$ cat src/rtl/bit_shift_sequencer_pkg.sv
`default_nettype none
// ============================================================================
// Module : bit_shift_sequencer_pkg
// Brief  : State encodings and shift-direction constants for the sequencer.
// Rev    : 1.0
// ============================================================================
package bit_shift_sequencer_pkg;

    typedef logic [1:0] state_t;

    localparam state_t S_IDLE  = 2'd0;
    localparam state_t S_SHIFT = 2'd1;
    localparam state_t S_DONE  = 2'd2;

    localparam logic LEFT_SHIFT  = 1'b0;
    localparam logic RIGHT_SHIFT = 1'b1;

endpackage : bit_shift_sequencer_pkg
`default_nettype wire

$ cat src/rtl/bit_shift_sequencer_if.sv
`default_nettype none
// ============================================================================
// Module : bit_shift_sequencer_if
// Brief  : Command / result handshake bundle; cmd_rotate exists only when
//          BIT_SHIFT_SEQUENCER_ROTATE_EN is defined.
// Rev    : 1.0
// ============================================================================
interface bit_shift_sequencer_if #(
    parameter int WORD_WIDTH = 8,
    parameter int DEPTH      = 4
);
    logic                        cmd_valid;
    logic                        cmd_ready;
    logic [WORD_WIDTH*DEPTH-1:0] cmd_data;
    logic [WORD_WIDTH-1:0]       cmd_amount;
    logic                        cmd_direction;
`ifdef BIT_SHIFT_SEQUENCER_ROTATE_EN
    logic                        cmd_rotate;
`endif
    logic                        result_valid;
    logic                        result_ready;
    logic [WORD_WIDTH*DEPTH-1:0] result_data;
    logic                        result_error;
    logic                        busy;

    modport master (
        output cmd_valid, cmd_data, cmd_amount, cmd_direction,
`ifdef BIT_SHIFT_SEQUENCER_ROTATE_EN
        output cmd_rotate,
`endif
        output result_ready,
        input  cmd_ready, result_valid, result_data, result_error, busy
    );

    modport slave (
        input  cmd_valid, cmd_data, cmd_amount, cmd_direction,
`ifdef BIT_SHIFT_SEQUENCER_ROTATE_EN
        input  cmd_rotate,
`endif
        input  result_ready,
        output cmd_ready, result_valid, result_data, result_error, busy
    );

endinterface : bit_shift_sequencer_if
`default_nettype wire

$ cat src/rtl/bit_shift_sequencer_shifter.sv
`default_nettype none
// ============================================================================
// Module : Bit_Shifter
// Brief  : Combinational 3-word-window shifter; left word is most significant.
// Rev    : 1.0
// ============================================================================
module Bit_Shifter
    import bit_shift_sequencer_pkg::*;
#(
    parameter int WORD_WIDTH = 8,
    parameter int AMT_WIDTH  = $clog2(WORD_WIDTH) + 1
) (
    input  wire logic [WORD_WIDTH-1:0] left_i,
    input  wire logic [WORD_WIDTH-1:0] center_i,
    input  wire logic [WORD_WIDTH-1:0] right_i,
    input  wire logic [AMT_WIDTH-1:0]  amount_i,
    input  wire logic                  direction_i,
    output logic      [WORD_WIDTH-1:0] left_o,
    output logic      [WORD_WIDTH-1:0] center_o,
    output logic      [WORD_WIDTH-1:0] right_o
);

    logic [3*WORD_WIDTH-1:0] w_window;
    logic [3*WORD_WIDTH-1:0] w_shifted;

    always_comb begin
        w_window = {left_i, center_i, right_i};
        case (direction_i)
            LEFT_SHIFT:  w_shifted = w_window << amount_i;
            default:     w_shifted = w_window >> amount_i;
        endcase
    end

    assign left_o   = w_shifted[3*WORD_WIDTH-1:2*WORD_WIDTH];
    assign center_o = w_shifted[2*WORD_WIDTH-1:WORD_WIDTH];
    assign right_o  = w_shifted[WORD_WIDTH-1:0];

endmodule : Bit_Shifter
`default_nettype wire

$ cat src/rtl/bit_shift_sequencer.sv
`default_nettype none
// ============================================================================
// Module : bit_shift_sequencer
// Brief  : Multi-word shift through one shared window shifter, one word per
//          cycle. BIT_SHIFT_SEQUENCER_ROTATE_EN adds circular rotation.
// Rev    : 1.0
// ============================================================================
module bit_shift_sequencer
    import bit_shift_sequencer_pkg::*;
#(
    parameter int WORD_WIDTH = 8,
    parameter int DEPTH      = 4
) (
    input wire logic           clock,
    input wire logic           reset_n,
    bit_shift_sequencer_if.slave bus
);

    localparam int INDEX_WIDTH  = (DEPTH > 1) ? $clog2(DEPTH) : 1;
    localparam int VEC_WIDTH    = WORD_WIDTH * DEPTH;
    localparam int SH_AMT_WIDTH = $clog2(WORD_WIDTH) + 1;

    localparam logic [INDEX_WIDTH-1:0] LAST_INDEX = INDEX_WIDTH'(DEPTH - 1);
    localparam logic [WORD_WIDTH-1:0]  MAX_AMOUNT = WORD_WIDTH'(WORD_WIDTH);

    state_t                   state_q,  state_d;
    logic [INDEX_WIDTH-1:0]   index_q,  index_d;
    logic [VEC_WIDTH-1:0]     src_q,    src_d;
    logic [VEC_WIDTH-1:0]     dst_q,    dst_d;
    logic [SH_AMT_WIDTH-1:0]  amount_q, amount_d;
    logic                     dir_q,    dir_d;
    logic                     error_q,  error_d;
    logic                     rotate_q;
`ifdef BIT_SHIFT_SEQUENCER_ROTATE_EN
    logic                     rotate_d;
`endif

    logic                     w_accept;
    logic                     w_illegal;
    logic [WORD_WIDTH-1:0]    w_left;
    logic [WORD_WIDTH-1:0]    w_center;
    logic [WORD_WIDTH-1:0]    w_right;
    logic [WORD_WIDTH-1:0]    w_sh_center;

    assign w_accept  = bus.cmd_valid && (state_q == S_IDLE);
    assign w_illegal = bus.cmd_amount > MAX_AMOUNT;

    // ---------------- state register ----------------
    always_ff @(posedge clock or negedge reset_n) begin
        if (!reset_n) state_q <= S_IDLE;
        else          state_q <= state_d;
    end

    // ---------------- next-state logic ----------------
    always_comb begin
        state_d = state_q;
        case (state_q)
            S_IDLE:  if (w_accept) state_d = w_illegal ? S_DONE : S_SHIFT;
            S_SHIFT: if (index_q == LAST_INDEX) state_d = S_DONE;
            S_DONE:  if (bus.result_ready) state_d = S_IDLE;
            default: state_d = S_IDLE;
        endcase
    end

    // ---------------- state-decoded outputs ----------------
    always_comb begin
        bus.cmd_ready    = (state_q == S_IDLE);
        bus.result_valid = (state_q == S_DONE);
        bus.busy         = (state_q != S_IDLE);
    end

    assign bus.result_data  = dst_q;
    assign bus.result_error = error_q;

    // Edge words see zeros, or the opposite end of the vector when rotating.
    always_comb begin
        w_center = src_q[int'(index_q)*WORD_WIDTH +: WORD_WIDTH];
        if (index_q == LAST_INDEX)
            w_left = rotate_q ? src_q[WORD_WIDTH-1:0] : '0;
        else
            w_left = src_q[(int'(index_q)+1)*WORD_WIDTH +: WORD_WIDTH];
        if (index_q == '0)
            w_right = rotate_q ? src_q[VEC_WIDTH-1 -: WORD_WIDTH] : '0;
        else
            w_right = src_q[(int'(index_q)-1)*WORD_WIDTH +: WORD_WIDTH];
    end

    Bit_Shifter #(
        .WORD_WIDTH (WORD_WIDTH)
    ) u_shifter (
        .left_i      (w_left),
        .center_i    (w_center),
        .right_i     (w_right),
        .amount_i    (amount_q),
        .direction_i (dir_q),
        .left_o      (),
        .center_o    (w_sh_center),
        .right_o     ()
    );

    // Captured amount keeps only the shifter-width bits; larger values never reach SHIFT.
    always_comb begin
        index_d  = index_q;
        src_d    = src_q;
        dst_d    = dst_q;
        amount_d = amount_q;
        dir_d    = dir_q;
        error_d  = error_q;
`ifdef BIT_SHIFT_SEQUENCER_ROTATE_EN
        rotate_d = rotate_q;
`endif
        case (state_q)
            S_IDLE: begin
                if (w_accept) begin
                    src_d    = bus.cmd_data;
                    amount_d = bus.cmd_amount[SH_AMT_WIDTH-1:0];
                    dir_d    = bus.cmd_direction;
`ifdef BIT_SHIFT_SEQUENCER_ROTATE_EN
                    rotate_d = bus.cmd_rotate;
`endif
                    index_d  = '0;
                    error_d  = w_illegal;
                    if (w_illegal) dst_d = '0;
                end
            end
            S_SHIFT: begin
                dst_d[int'(index_q)*WORD_WIDTH +: WORD_WIDTH] = w_sh_center;
                if (index_q != LAST_INDEX) index_d = index_q + 1'b1;
            end
            default: ;
        endcase
    end

    always_ff @(posedge clock or negedge reset_n) begin
        if (!reset_n) begin
            index_q  <= '0;
            src_q    <= '0;
            dst_q    <= '0;
            amount_q <= '0;
            dir_q    <= LEFT_SHIFT;
            error_q  <= 1'b0;
        end else begin
            index_q  <= index_d;
            src_q    <= src_d;
            dst_q    <= dst_d;
            amount_q <= amount_d;
            dir_q    <= dir_d;
            error_q  <= error_d;
        end
    end

`ifdef BIT_SHIFT_SEQUENCER_ROTATE_EN
    always_ff @(posedge clock or negedge reset_n) begin
        if (!reset_n) rotate_q <= 1'b0;
        else          rotate_q <= rotate_d;
    end
`else
    assign rotate_q = 1'b0;
`endif

endmodule : bit_shift_sequencer
`default_nettype wire

$ cat src/flat_wrapper.sv
// flat-port wrapper written by rule: the top's interface ports become plain ports
module bit_shift_sequencer_flat import bit_shift_sequencer_pkg::*;
#(
    parameter int WORD_WIDTH = 8,
    parameter int DEPTH      = 4
)
  (clock, reset_n, bus_cmd_valid, bus_cmd_data, bus_cmd_amount, bus_cmd_direction, bus_result_ready, bus_cmd_ready, bus_result_valid, bus_result_data, bus_result_error, bus_busy);
  bit_shift_sequencer_if #(.WORD_WIDTH(WORD_WIDTH), .DEPTH(DEPTH)) bus_i ();
  input wire logic clock;
  input wire logic reset_n;
  input wire logic [$bits(bus_i.cmd_valid)-1:0] bus_cmd_valid;
  input wire logic [$bits(bus_i.cmd_data)-1:0] bus_cmd_data;
  input wire logic [$bits(bus_i.cmd_amount)-1:0] bus_cmd_amount;
  input wire logic [$bits(bus_i.cmd_direction)-1:0] bus_cmd_direction;
  input wire logic [$bits(bus_i.result_ready)-1:0] bus_result_ready;
  output wire logic [$bits(bus_i.cmd_ready)-1:0] bus_cmd_ready;
  output wire logic [$bits(bus_i.result_valid)-1:0] bus_result_valid;
  output wire logic [$bits(bus_i.result_data)-1:0] bus_result_data;
  output wire logic [$bits(bus_i.result_error)-1:0] bus_result_error;
  output wire logic [$bits(bus_i.busy)-1:0] bus_busy;
  assign bus_i.cmd_valid = bus_cmd_valid;
  assign bus_i.cmd_data = bus_cmd_data;
  assign bus_i.cmd_amount = bus_cmd_amount;
  assign bus_i.cmd_direction = bus_cmd_direction;
  assign bus_i.result_ready = bus_result_ready;
  assign bus_cmd_ready = bus_i.cmd_ready;
  assign bus_result_valid = bus_i.result_valid;
  assign bus_result_data = bus_i.result_data;
  assign bus_result_error = bus_i.result_error;
  assign bus_busy = bus_i.busy;
  bit_shift_sequencer #(.WORD_WIDTH(WORD_WIDTH), .DEPTH(DEPTH)) u_core (.clock(clock), .reset_n(reset_n), .bus(bus_i));
endmodule
$ cat config.mk
export PLATFORM = asap7
export DESIGN_NAME = bit_shift_sequencer_flat
export DESIGN_NICKNAME = d
export VERILOG_FILES = /design/src/rtl/bit_shift_sequencer_pkg.sv /design/src/rtl/bit_shift_sequencer_if.sv /design/src/rtl/bit_shift_sequencer_shifter.sv /design/src/rtl/bit_shift_sequencer.sv /design/src/flat_wrapper.sv
export SDC_FILE = /design/constraint.sdc
export NUM_CORES = 1
export LEC_CHECK = 0
export BUFFER_PORTS_ARGS = -buffer_cell BUFx2_ASAP7_75t_R
export CAP_MARGIN = 20
export CORE_MARGIN = 0.75
export CORE_UTILIZATION = 50
export CORNER = BC
export DETAILED_ROUTE_END_ITERATION = 10
export PLACE_DENSITY_LB_ADDON = 0.25
export SETUP_SLACK_MARGIN = 30.0
export SLEW_MARGIN = 10
export SYNTH_ARGS = -nofsm -noshare
export SYNTH_HDL_FRONTEND = slang
export SYNTH_SLANG_ARGS = --single-unit
$ cat constraint.sdc
# times in ps, capacitances in fF
create_clock -name clock -period 240 [get_ports clock]
set_clock_uncertainty 15 [all_clocks]
set_input_delay 24 -clock clock [delete_from_list [all_inputs] [get_ports clock]]
set_output_delay 24 -clock clock [all_outputs]
set_load 3 [all_outputs]
# Word level (Yosys, flattened, before mapping)

Cells that the tools add are included.

Register bits after elaboration: 74
Logic and storage cells: 52
Bits of input ports: 45

Add/subtract/negate cells: 4
Multiplexer cells: 15
Order comparisons: 1
Reductions and logical operators: 9
Shift operators: 7
Eq/ne operators: 9

Operators with widths:

| cell                                                                             | count |
|---|---|
| 32-bit two-way mux                                                               | 2 |
| 32-bit case mux with 2 select lines                                              | 1 |
| 32-bit by 32-bit variable part select with 8-bit output                          | 2 |
| 5-bit negation with 33-bit output                                                | 1 |
| 8-bit by 33-bit variable shift with 32-bit output (first input constant)         | 1 |
| 8-bit by 33-bit variable part select with 32-bit output                          | 1 |
| 32-bit bitwise mux                                                               | 1 |
| 32-bit by 6-bit variable part select with 8-bit output                           | 1 |
| 24-bit by 4-bit left shift with 16-bit output                                    | 1 |
| 24-bit by 4-bit >> shifter with 16-bit output                                    | 1 |
| 16-bit two-way mux                                                               | 1 |
| 8-bit two-way mux                                                                | 2 |
| 2-bit two-way mux                                                                | 6 |
| 3-bit AND reduction                                                              | 3 |
| 8-bit by 4-bit greater-than comparator with 1-bit output (second input constant) | 1 |
| 2-bit by 1-bit != test with 1-bit output (second input constant)                 | 4 |
| 2-bit case mux with 3 select lines                                               | 1 |
| 2-bit == test (second input constant)                                            | 2 |
| 2-bit zero test                                                                  | 2 |
| 2-bit != test (second input constant)                                            | 2 |
| 2-bit case mux with 2 select lines                                               | 1 |
| 2-bit nonzero test                                                               | 2 |
| 2-bit by 1-bit adder with 3-bit output (second input constant)                   | 1 |
| 2-bit by 1-bit subtractor with 3-bit output (second input constant)              | 1 |
| 4 further kinds                                                                  | 4 |

# Logic depth before layout (Yosys ltp)

Gate-level depths: netlist of the first run.

Word-level depth: 8
Gate-level depth with buffers: 9
Gate-level depth less buffers: 7

# Cells and area by module

Synthesis of the first run repeated with hierarchy kept, for this count alone.

Cell total of the unflattened synthesis: 759
Area, all modules: 95.134 µm²

Modules (own cells, without submodules):

| module              | area an instance (µm²) | instances | cells each | sequential area each (µm²) |
|---|---|---|---|---|
| bit_shift_sequencer | 55.127                 | 1         | 374        | 28.052 |
| Bit_Shifter         | 40.008                 | 1         | 385        | 0.000 |

# Least setup slack after synthesis of the first run

OpenSTA, ideal clock, no wires.

Path kind: reg-to-reg
Start point: register u_core.index_q[0]
End point: register u_core.dst_q[17], in the netlist u_core.bus.result_data[17]
Cell stages (with the launch flop): 10
Library setup time: 14.7 ps
Clock period less this slack: 247.5 ps
Buffers on the path: 2
Data arrival time: 217.8 ps
Setup slack: -7.5 ps
Cells stage by stage: DFFASRHQNx1 > BUFx12f > BUFx6f > AND2x2 > AOI21x1 > AO22x1 > OA33x2 > AND3x1 > OA222x2 > AO22x2

Longest elaborated chain between the ends: 8
Elaborated cells on any way between the ends: 17

Ends and longest elaborated chain:

| element                                                                                                               | RTL line                                                             | source |
|---|---|---|
| start, declared                                                                                                       | bit_shift_sequencer.sv:27                                            | `logic [INDEX_WIDTH-1:0] index_q, index_d;` |
| start signal, assigned                                                                                                | bit_shift_sequencer.sv:143                                           | `index_q <= index_d;` |
| 2-bit by 1-bit subtractor with 3-bit output / 2-bit by 1-bit adder with 3-bit output (equally long branches)          | bit_shift_sequencer.sv:85, bit_shift_sequencer.sv:81                 |  |
| 32-bit by 32-bit variable part select with 8-bit output (on tied branches)                                            | bit_shift_sequencer.sv:85, bit_shift_sequencer.sv:81                 |  |
| 8-bit two-way mux (on tied branches)                                                                                  | bit_shift_sequencer.sv:82, bit_shift_sequencer.sv:78                 |  |
| 24-bit by 4-bit left shift with 16-bit output / 24-bit by 4-bit >> shifter with 16-bit output (equally long branches) | bit_shift_sequencer_shifter.sv:29, bit_shift_sequencer_shifter.sv:30 |  |
| 16-bit two-way mux                                                                                                    | bit_shift_sequencer_shifter.sv:28                                    | `case (direction_i)` |
| 8-bit by 33-bit variable part select with 32-bit output                                                               | bit_shift_sequencer.sv:127                                           | `dst_d[int'(index_q)*WORD_WIDTH +: WORD_WIDTH] = w_sh_center;` |
| 32-bit bitwise mux (*)                                                                                                | bit_shift_sequencer.sv:127                                           |  |
| 32-bit case mux with 2 select lines (*)                                                                               | bit_shift_sequencer.sv:112                                           | `case (state_q)` |
| end signal, assigned                                                                                                  | bit_shift_sequencer.sv:145                                           | `dst_q <= dst_d;` |
| end, declared                                                                                                         | bit_shift_sequencer.sv:29                                            | `logic [VEC_WIDTH-1:0] dst_q, dst_d;` |

Every way passes the cells marked *; elsewhere a longest branch is shown, timed or not.
A chain may end at the register's enable or synchronous reset.

# Final worst setup path of the first run

Start point: register u_core.index_q[0]
End point: register u_core.dst_q[10], in the netlist u_core.bus.result_data[10]

The elaborated chain is that of the path after synthesis.

==> results of run 1 <==
==> flip-flops by register name (all words and copies together), names as in the netlist <==
| register | cells |
|---|---|
| u_core.amount_q | 4 |
| u_core.bus.result_data | 32 |
| u_core.bus.result_error | 1 |
| u_core.dir_q | 1 |
| u_core.index_q | 2 |
| u_core.src_q | 32 |
| u_core.state_q | 2 |
==> power by group <==
| group | leakage, µW | total, µW | internal (µW) | switching [µW] |
|---|---|---|---|---|
| registers | 0.00798 | 499 | 423 | 75.6 |
| clock network | 0.00124 | 310 | 141 | 169 |
| logic | 0.0589 | 1480 | 727 | 749 |
==> layer usage <==
metal / vias to the layer above / wire [µm]
M1: 2954 / -
M2: 4228 / 790
M3: 489 / 1240
M4: 56 / 198
M5: 0 / 40
M6: 0 / 0
M7: - / 0
==> per-stage QoR <==
stage | total power [µW] | setup slack (ps) | utilization [%] | cell area (µm²)
2_1_floorplan | 1550 | -4.79 | - | 91.6
3_3_place_gp | 1840 | -13.3 | 61.8 | 106
3_5_place_dp | 1850 | -15.4 | 61.8 | 106
4_1_cts | 2240 | -19.3 | 67.7 | 116
5_1_grt | 2360 | -28.5 | 68.8 | 118
6_report | 2290 | -24.2 | 68.8 | 118
==> layout make-up <==
class,instances,area [µm²]
clock buffers,12,1.34
inverters,49,2.30
tie cells,74,3.24
well taps,96,2.80
fillers,859,53.5
clock inverters,4,0.306
multi-input cells,467,54.5
repair buffers,300,25.4
flip-flops and latches,74,28.1
==> cells in the mapped netlist, drive strengths merged, types with 10 or more instances <==
master	count	area, µm²
BUF	46	4.40
OR3	30	2.62
AND2	56	4.96
OAI21	22	2.57
AO21	65	5.70
NAND2	34	2.97
DFFASRHQN	74	28.1
AO211	18	4.20
OA31	18	3.94
AOI22	12	1.75
INV	49	2.29
AO32	19	2.23
OA21	21	2.14
AOI21	18	2.10
AO221	20	2.92
OR2	13	1.14
AND3	10	0.875
NOR2	44	3.85
AO22	18	2.42
==> cell families after synthesis <==
group,synth area share [%]
AOI/OAI and AO/OA,40.5
buffers and inverters,7.59
and+or+nand+nor,20.1
other,0.0496
DFF,31.8
==> worst register-to-register path: cells and delay by family (launching register included) <==
family | cells | stage delay, ps
buf+inv | 2 | 41
compound gates | 4 | 101
simple gates | 3 | 41
flops | 1 | 53
==> path summary, 6_finish.rpt <==
check                                          start                         end  slack, ps  cells after the start
setup / recovery                   u_core.index_q[0]  u_core.bus.result_data[10]        -24                      9
hold / removal                     bus_cmd_amount[7]           u_core.state_q[0]          2                      5
setup reg to reg                   u_core.index_q[0]  u_core.bus.result_data[10]        -24                      9
hold reg to reg            u_core.bus.result_data[3]   u_core.bus.result_data[3]         32                      2
max in group asynchronous                    reset_n             u_core.src_q[0]        151                      5
min in group asynchronous                    reset_n            u_core.src_q[24]         10                      5
==> timing repair <==
item | in CTS | in global routing
hold buffers | 114 | 1
gates resized for setup | 9 | 26
setup endpoints to repair | 33 | 34
pin swaps | 1 | 18
cloned | 0 | 3
hold endpoints to repair | 69 | 6
setup buffers | 0 | 3
==> run metrics, run 1 <==
Top delay family on crit path=compound AO/OA/AOI/OAI gates; commonest non-fill, non-tap cells in the layout=196 x BUFx2, 78 x BUFx3, 74 x DFFASRHQNx1, 74 x TIEHIx1, 61 x AO21x1; clock root buffer=BUFx4; commonest non-fill, non-tap cell in the layout=BUFx2; post-route setup slack=-24.2 ps; diode count=0; first-pass GRT wire length=3.56 mm; slew at the pin with the worst max-slew slack=approximately 140 ps; largest net degree at the start of global routing=between 60 and 70; RSZ-0062 raised after global routing=yes; M2 usage=between 20% and 30%; GRT Overall Usage=between 10 and 15%; P_leak=0.0681 µW; Pre-antenna DRT Iters=4; residual DRC count=0; Die Span Y=14.8 µm; CP arrival=284 ps; busiest layer in global routing=M2; Crit path required time=~260 ps; Placeable Area=approximately 170 µm²; Unique masters post-synth=43; post-route insts no fill=~1100; HP Class=input port to flop; Critical Path Sink Type=flop; Die X=around 15 µm; Synth Warn #=1; CTS tree=done; Reg clk slew, reported paths=between 15 and 20 ps; Critical-path top delay cell=DFFASRHQNx1; Fin Hold WS=around 2.2 ps; post-placement cell count=around 940; via-per-instance ratio=7.18; Post-Route Setup TNS=-690 ps; final hold violation count=0; CTS Buf Count=9; synth-to-layout area growth=33.8%; I/O pin cnt=slightly above 80; asr flop ratio synth=100%; final wirelength=~2.3 mm; Synth Cell Area=88.2 µm²; peak supply drop=roughly 5.6 mV; fin. max-slew vios=0; I/O Buffers=80; Max Cap Violations=0; Tcrit/Tclk final=110%; Mapped Avg Cell Area=between 0.1 and 0.15 µm²; top_reg_cell synth=DFFASRHQNx1; CP max stage delay=53 ps; Synth Register Bits=74; kind of critical path=flop to flop; final net count=between 1000 and 1500; total grt overflow=0; status=finished, violations left; share of cells above drive strength 1=49.9%; max_slew headroom=55.3%; Cells after Synth=roughly 640; CTS sink count=74; Max Fclk=~3800 MHz; GP Congestion=0.624; First DRT Iteration DRCs=slightly above 200; crit-path cells=BUFx6f -> BUFx3 -> AND2x4 -> AO211x2 -> AO32x2 -> NAND2x1 -> OA211x2 -> OA31x2 -> AND2x2; worst skew pair latency=between 40 and 50 ps; Initial Util=51.4%; DR vias=7727; violated checks=setup timing; clk buf depth=2; Worst Path Buf+Inv=2; GR Util M4=under 10%; DRT antenna net count=0; H-tree depth=3; M3 usage=around 29%; row count=48; post-synthesis sequential area ratio=a little under a third; startpoint types=flop; post-DP HPWL=~1.8 mm; vias in the first global route=a little over 7000; pwr/cell area=between 15000 and 20000 nW/µm²; Die ar.=218 µm²; worst-path maximum fanout=6; Period minus WS final=264 ps; Setup-failing EPs final=32; Avg WL per Cell=roughly 2.1 µm
(Power assumes the default switching activity.)
==> run 2, diff against run 1 <==
Clock period 240 ps to 290 ps, I/O delays scaled along.
==> run 2 against run 1 <==
  * Clock-buffer cell count is the same
  * Sequential share of layout area is 1.5 points higher
  * Power decreased by 21%
  * The flow now finishes without violations
  * Clock power is 9.0% lower
  * Largest power group unchanged
  * Register-to-register slack gained 49 ps
  * Critical path depth did not move
  * Core utilization decreased by 4.2 points
  * Global-route usage down 0.15 points
==> run metrics, run 2 (same netlist as run 1, synthesis figures left out) <==
Avg WL per Cell=approximately 2.2 µm; Tot Pwr=~1800 µW; FF-to-FF End=u_core.bus.result_data[22]; total grt overflow=0; H-tree depth=3; commonest non-fill, non-tap cell in the layout=BUFx2; P_leak=just over 0.06 µW; Die ar.=218 µm²; sequential share of power=a little under a quarter; vias in the first global route=7005; final hold violation count=0; Worst R2R Path Depth=9; Crit path required time=between 300 and 400 ps; GP Congestion=approximately 0.64; kind of critical path=flop to flop; post-DP HPWL=~1.6 mm; clock root buffer=BUFx4; row count=48; first-pass GRT wire length=3.51 mm; Post-Layout Inst Area=roughly 110 µm²; Initial Util=51.4%; status=complete, no violations; CTS tree=done; diode count=0; post-route setup slack=around 25 ps; peak supply drop=between 4 and 5 mV; commonest non-fill, non-tap cells in the layout=194 x BUFx2, 74 x DFFASRHQNx1, 74 x TIEHIx1, 61 x AO21x1, 50 x AND2x2; RSZ-0062 raised after global routing=yes; layout filler cell count=879; Tcrit/Tclk final=between 90 and 100%; DR vias=7776; synth-to-layout area growth=25.6%; worst skew pair latency=50 ps; pwr/cell area=16400 nW/µm²; largest net degree at the start of global routing=75; slew at the pin with the worst max-slew slack=roughly 160 ps; share of cells above drive strength 1=between 40% and 50%; Max Cap Violations=0; r2r setup slk=roughly 25 ps; Die Span Y=14.8 µm; CTS sink count=74; I/O Buffers=80; Die X=approximately 15 µm; residual DRC count=0; Setup-failing EPs final=0; final wirelength=~2.3 mm; fin. max-slew vios=0; sw frac=about 45%; DRT antenna net count=0; Place WS=around 11 ps; combinational share of power=roughly 60%; max_slew headroom=between 40% and 50%; clock share of power=roughly 16%; Max Fclk=approximately 3800 MHz; HP Class=input port to asynchronous set/reset pin; dpl cell area=a little under 100 µm²; Reg clk slew, reported paths=between 15 and 20 ps; Pre-antenna DRT Iters=4; via-per-instance ratio=roughly 7.7; GRT Overall Usage=around 13%; startpoint types=flop; CP arrival=286 ps; r2r startpoint=u_core.index_q[0]; Critical Path Sink Type=flop; I/O pin cnt=between 80 and 90; worst-path maximum fanout=5; Placeable Area=around 170 µm²; Pint=990 µW; First DRT Iteration DRCs=283; clk buf depth=2; CTS Buf Count=9; Period minus WS final=roughly 270 ps; sw power=around 820 µW; final net count=approximately 950; Post-Route Setup TNS=0 ps
==> run 2: changes by cell type in the layout (fill, tap and decap cells not counted), sizes merged <==
cell and delta:
INV +1, BUF -71, CKINVDC +1
==> run 2: worst max path at each step <==
stage | from | end | slack (ps) | depth (start not counted)
floorplan | u_core.index_q[0] | u_core.bus.result_data[17] | 43 | 9
global placement | u_core.index_q[0] | u_core.bus.result_data[22] | 16 | 8
detailed placement | u_core.index_q[0] | u_core.bus.result_data[22] | 11 | 8
CTS | u_core.index_q[0] | u_core.bus.result_data[22] | 29 | 9
global route | u_core.index_q[0] | u_core.bus.result_data[27] | 21 | 9
finish | u_core.index_q[0] | u_core.bus.result_data[22] | 25 | 9
==> run 2: per-stage QoR <==
| stage | cells | util [%] | hold WS (ps) |
|---|---|---|---|
| final | 1007 | 64.6 | 1.19 |
| after global routing | 1007 | 64.6 | 0.527 |
| after CTS | 1002 | 64.2 | 0.324 |
| after detailed placement | 859 | 56.9 | 28.9 |
| after global placement | 859 | 56.9 | 28.7 |
| after floorplan | 710 | - | -2.90 |
==> run 2: worst max-delay path: stages, from the launching register on <==
cell,delay [ps]
DFFASRHQNx1,48
BUFx3,19
BUFx12f,13
AND2x4,16
AO211x2,18
AO32x1,29
OA211x2,27
AO221x1,26
AO21x2,24
OAI21x1,10
==> run 2: per-layer routing <==
metal / wire length (µm) / track usage, %
M2: 767 / 28.1
M3: 1170 / 27.4
M4: 250 / 3.24
M5: 75 / 3.40
M6: 0 / 0
M7: 0 / 0
==> run 2: area by class of cell <==
cell class                      instances  area [µm²]  share of cell area (%)
Timing Repair inverter                  2       0.437                   0.395
Clock buffer                           12        1.40                    1.26
Sequential cell                        74        28.1                    25.3
Clock inverter                          4       0.394                   0.355
Multi-Input combinational cell        467        53.9                    48.6
Tap cell                               96        2.80                    2.53
Inverter                               49        2.38                    2.15
Tie cell                               74        3.24                    2.92
Timing Repair Buffer                  229        18.2                    16.4
==> run 2: what timing repair did <==
item,CTS,global route
endpoints found under the hold margin,115,3
setup buffers,12,2
endpoints found under the setup margin,32,32
gates cloned,7,0
resized for setup,27,8
hold buffers,108,3
pin swaps,12,13
==> run 2: power groups by stage <==
stage                     clock [µW]  sequential (µW)  combinational (µW)
after floorplan                    0              417                 858
after global placement             0              433                 959
after detailed placement           0              433                 968
after CTS                        282              424                1080
after global routing             296              428                1130
final                            282              424                1110
==> run 3, diff against run 2 <==
Settings changed: CTS_BUF_LIST set to BUFx16f_ASAP7_75t_R.
==> run 3 against run 2 <==
  * Sequential share of layout area rose by 0.30 points
  * Sequential power is essentially flat
  * Non-clock buffer count fell by 44
  * Clock-buffer cell count fell by 3
  * Critical path depth unchanged
  * Power is 8.3% higher
  * Worst hold slack about the same
  * First-iteration DRC count is 11% lower
  * Global-route usage fell by 0.20 points
  * Via count is 4.4% lower
  * Core utilization down 0.77 points
  * Largest power group unchanged
==> run metrics, run 3 (same netlist as run 1, synthesis figures left out) <==
total grt overflow=0; final wirelength=between 2 and 2.5 mm; largest net degree at the start of global routing=75; HP Class=input port to flop; fin. max-slew vios=0; Avg WL per Cell=around 2.3 µm; DR vias=7436; Die X=around 15 µm; RSZ-0062 raised after global routing=yes; final net count=roughly 910; synth-to-layout area growth=24.1%; dpl cell area=about 98 µm²; post-layout util=a little under two thirds; max_slew headroom=between 40 and 50%; M4 routed WL=244 µm; hold depth=3; final hold violation count=0; Die Span Y=~15 µm; status=complete, no violations; Reg clk slew, reported paths=roughly 9.5 ps; CTS Buf Count=9; Max Fclk=3790 MHz; vias in the first global route=6774; startpoint types=flop; worst skew pair latency=39 ps; Post-Layout Inst Area=109 µm²; First DRT Iteration DRCs=roughly 250; Worst R2R Path Depth=9; Placeable Area=between 150 and 200 µm²; kind of critical path=flop to flop; peak supply drop=5.47 mV; P_leak=between 0.06 and 0.07 µW; CP arrival=272 ps; post-route setup slack=26.0 ps; Post-Route Setup TNS=0 ps; Max Cap Violations=0; Place WS=between 10 and 15 ps; r2r setup slk=between 20 and 30 ps; Setup-failing EPs final=0; Tcrit/Tclk final=91.0%; Critical Path Sink Type=flop; slew at the pin with the worst max-slew slack=between 150 and 200 ps; CTS tree=done; pwr/cell area=~18000 nW/µm²; WL M2=between 700 and 800 µm; commonest non-fill, non-tap cells in the layout=147 x BUFx2, 74 x DFFASRHQNx1, 74 x TIEHIx1, 61 x AO21x1, 50 x AND2x2; Initial Util=about half; clk buf depth=2; diode count=0; share of cells above drive strength 1=between 40% and 50%; first-pass GRT wire length=3.43 mm; I/O pin cnt=81; commonest non-fill, non-tap cell in the layout=BUFx2; Die ar.=between 200 and 250 µm²; Pre-antenna DRT Iters=4; clock root buffer=BUFx16f; worst-path maximum fanout=6; GRT Overall Usage=between 10% and 20%; M3 WL=roughly 1.1 mm; Period minus WS final=around 260 ps; CTS sink count=74; H-tree depth=3; Crit path required time=around 300 ps; DRT antenna net count=0; residual DRC count=0; GP Congestion=~0.64; post-DP HPWL=1.59 mm; via-per-instance ratio=7.72; row count=48; I/O Buffers=80
-- run 3: cell types whose count changed in the layout (fill, tap and decap cells not counted), moves of 2 or more --
cell	previous run	this run
BUFx16f	0	9
INVx2	0	2
BUFx8	2	0
BUFx6f	6	8
BUFx2	194	147
BUFx4	9	0
-- run 3: final cells by class --
class,count,area [µm²]
fill,888,62.0
multi-input combinational,467,53.8
sequential,74,28.1
timing repair buffer,185,15.2
tie,74,3.24
clock buffer,9,2.89
tap,96,2.80
inverter,49,2.38
clock inverter,7,0.554
timing repair inverter,2,0.467
-- run 3: final timing paths --
path	startpoint	to
max	u_core.index_q[0]	u_core.bus.result_data[28]
max in group asynchronous	reset_n	u_core.src_q[18]
min	bus_cmd_amount[3]	u_core.amount_q[3]
max reg2reg	u_core.index_q[0]	u_core.bus.result_data[28]
min in group asynchronous	reset_n	u_core.bus.result_data[25]
min reg2reg	u_core.bus.result_data[9]	u_core.bus.result_data[9]
-- run 3: critical path, stage by stage (launching register included) --
cell and delay (ps):
DFFASRHQNx1 45, BUFx6f 20, BUFx12f 17, OR2x2 19
OA21x2 18, AO221x1 21, OA31x2 22, AO32x1 31
OA33x2 30, NAND2x1 9
-- run 3: metrics by stage --
step / std cells / hold slack [ps] / power [µW]
floorplan: 710 / -2.90 / 1270
global placement: 859 / 28.7 / 1390
detailed placement: 859 / 28.9 / 1400
CTS: 961 / 0.505 / 1940
global route: 963 / 1.75 / 2010
finish: 963 / 1.23 / 1960
-- run 3: timing repair --
| action | CTS | global route |
|---|---|---|
| pin swaps | 12 | 27 |
| hold buffers | 65 | 0 |
| cloned | 8 | 0 |
| hold endpoints to repair | 53 | 0 |
| setup buffers | 13 | 2 |
| resized for setup | 29 | 11 |
| setup endpoints to repair | 32 | 32 |
-- run 3: report_power, final --
group	switching, µW	total, µW	internal (µW)	leakage [µW]
Combinational	578	1050	477	0.0499
Sequential	73.2	427	354	0.00798
Clock	186	480	294	0.00333
-- run 3: routing by layer --
layer | up-vias | GRT usage (%) | part of all wire, %
M7 | - | 0 | 0
M6 | 0 | 0 | 0
M5 | 4 | 4.52 | 4.1
M4 | 76 | 2.54 | 11
M3 | 581 | 26.3 | 51
M2 | 4047 | 28.0 | 34
M1 | 2728 | - | -
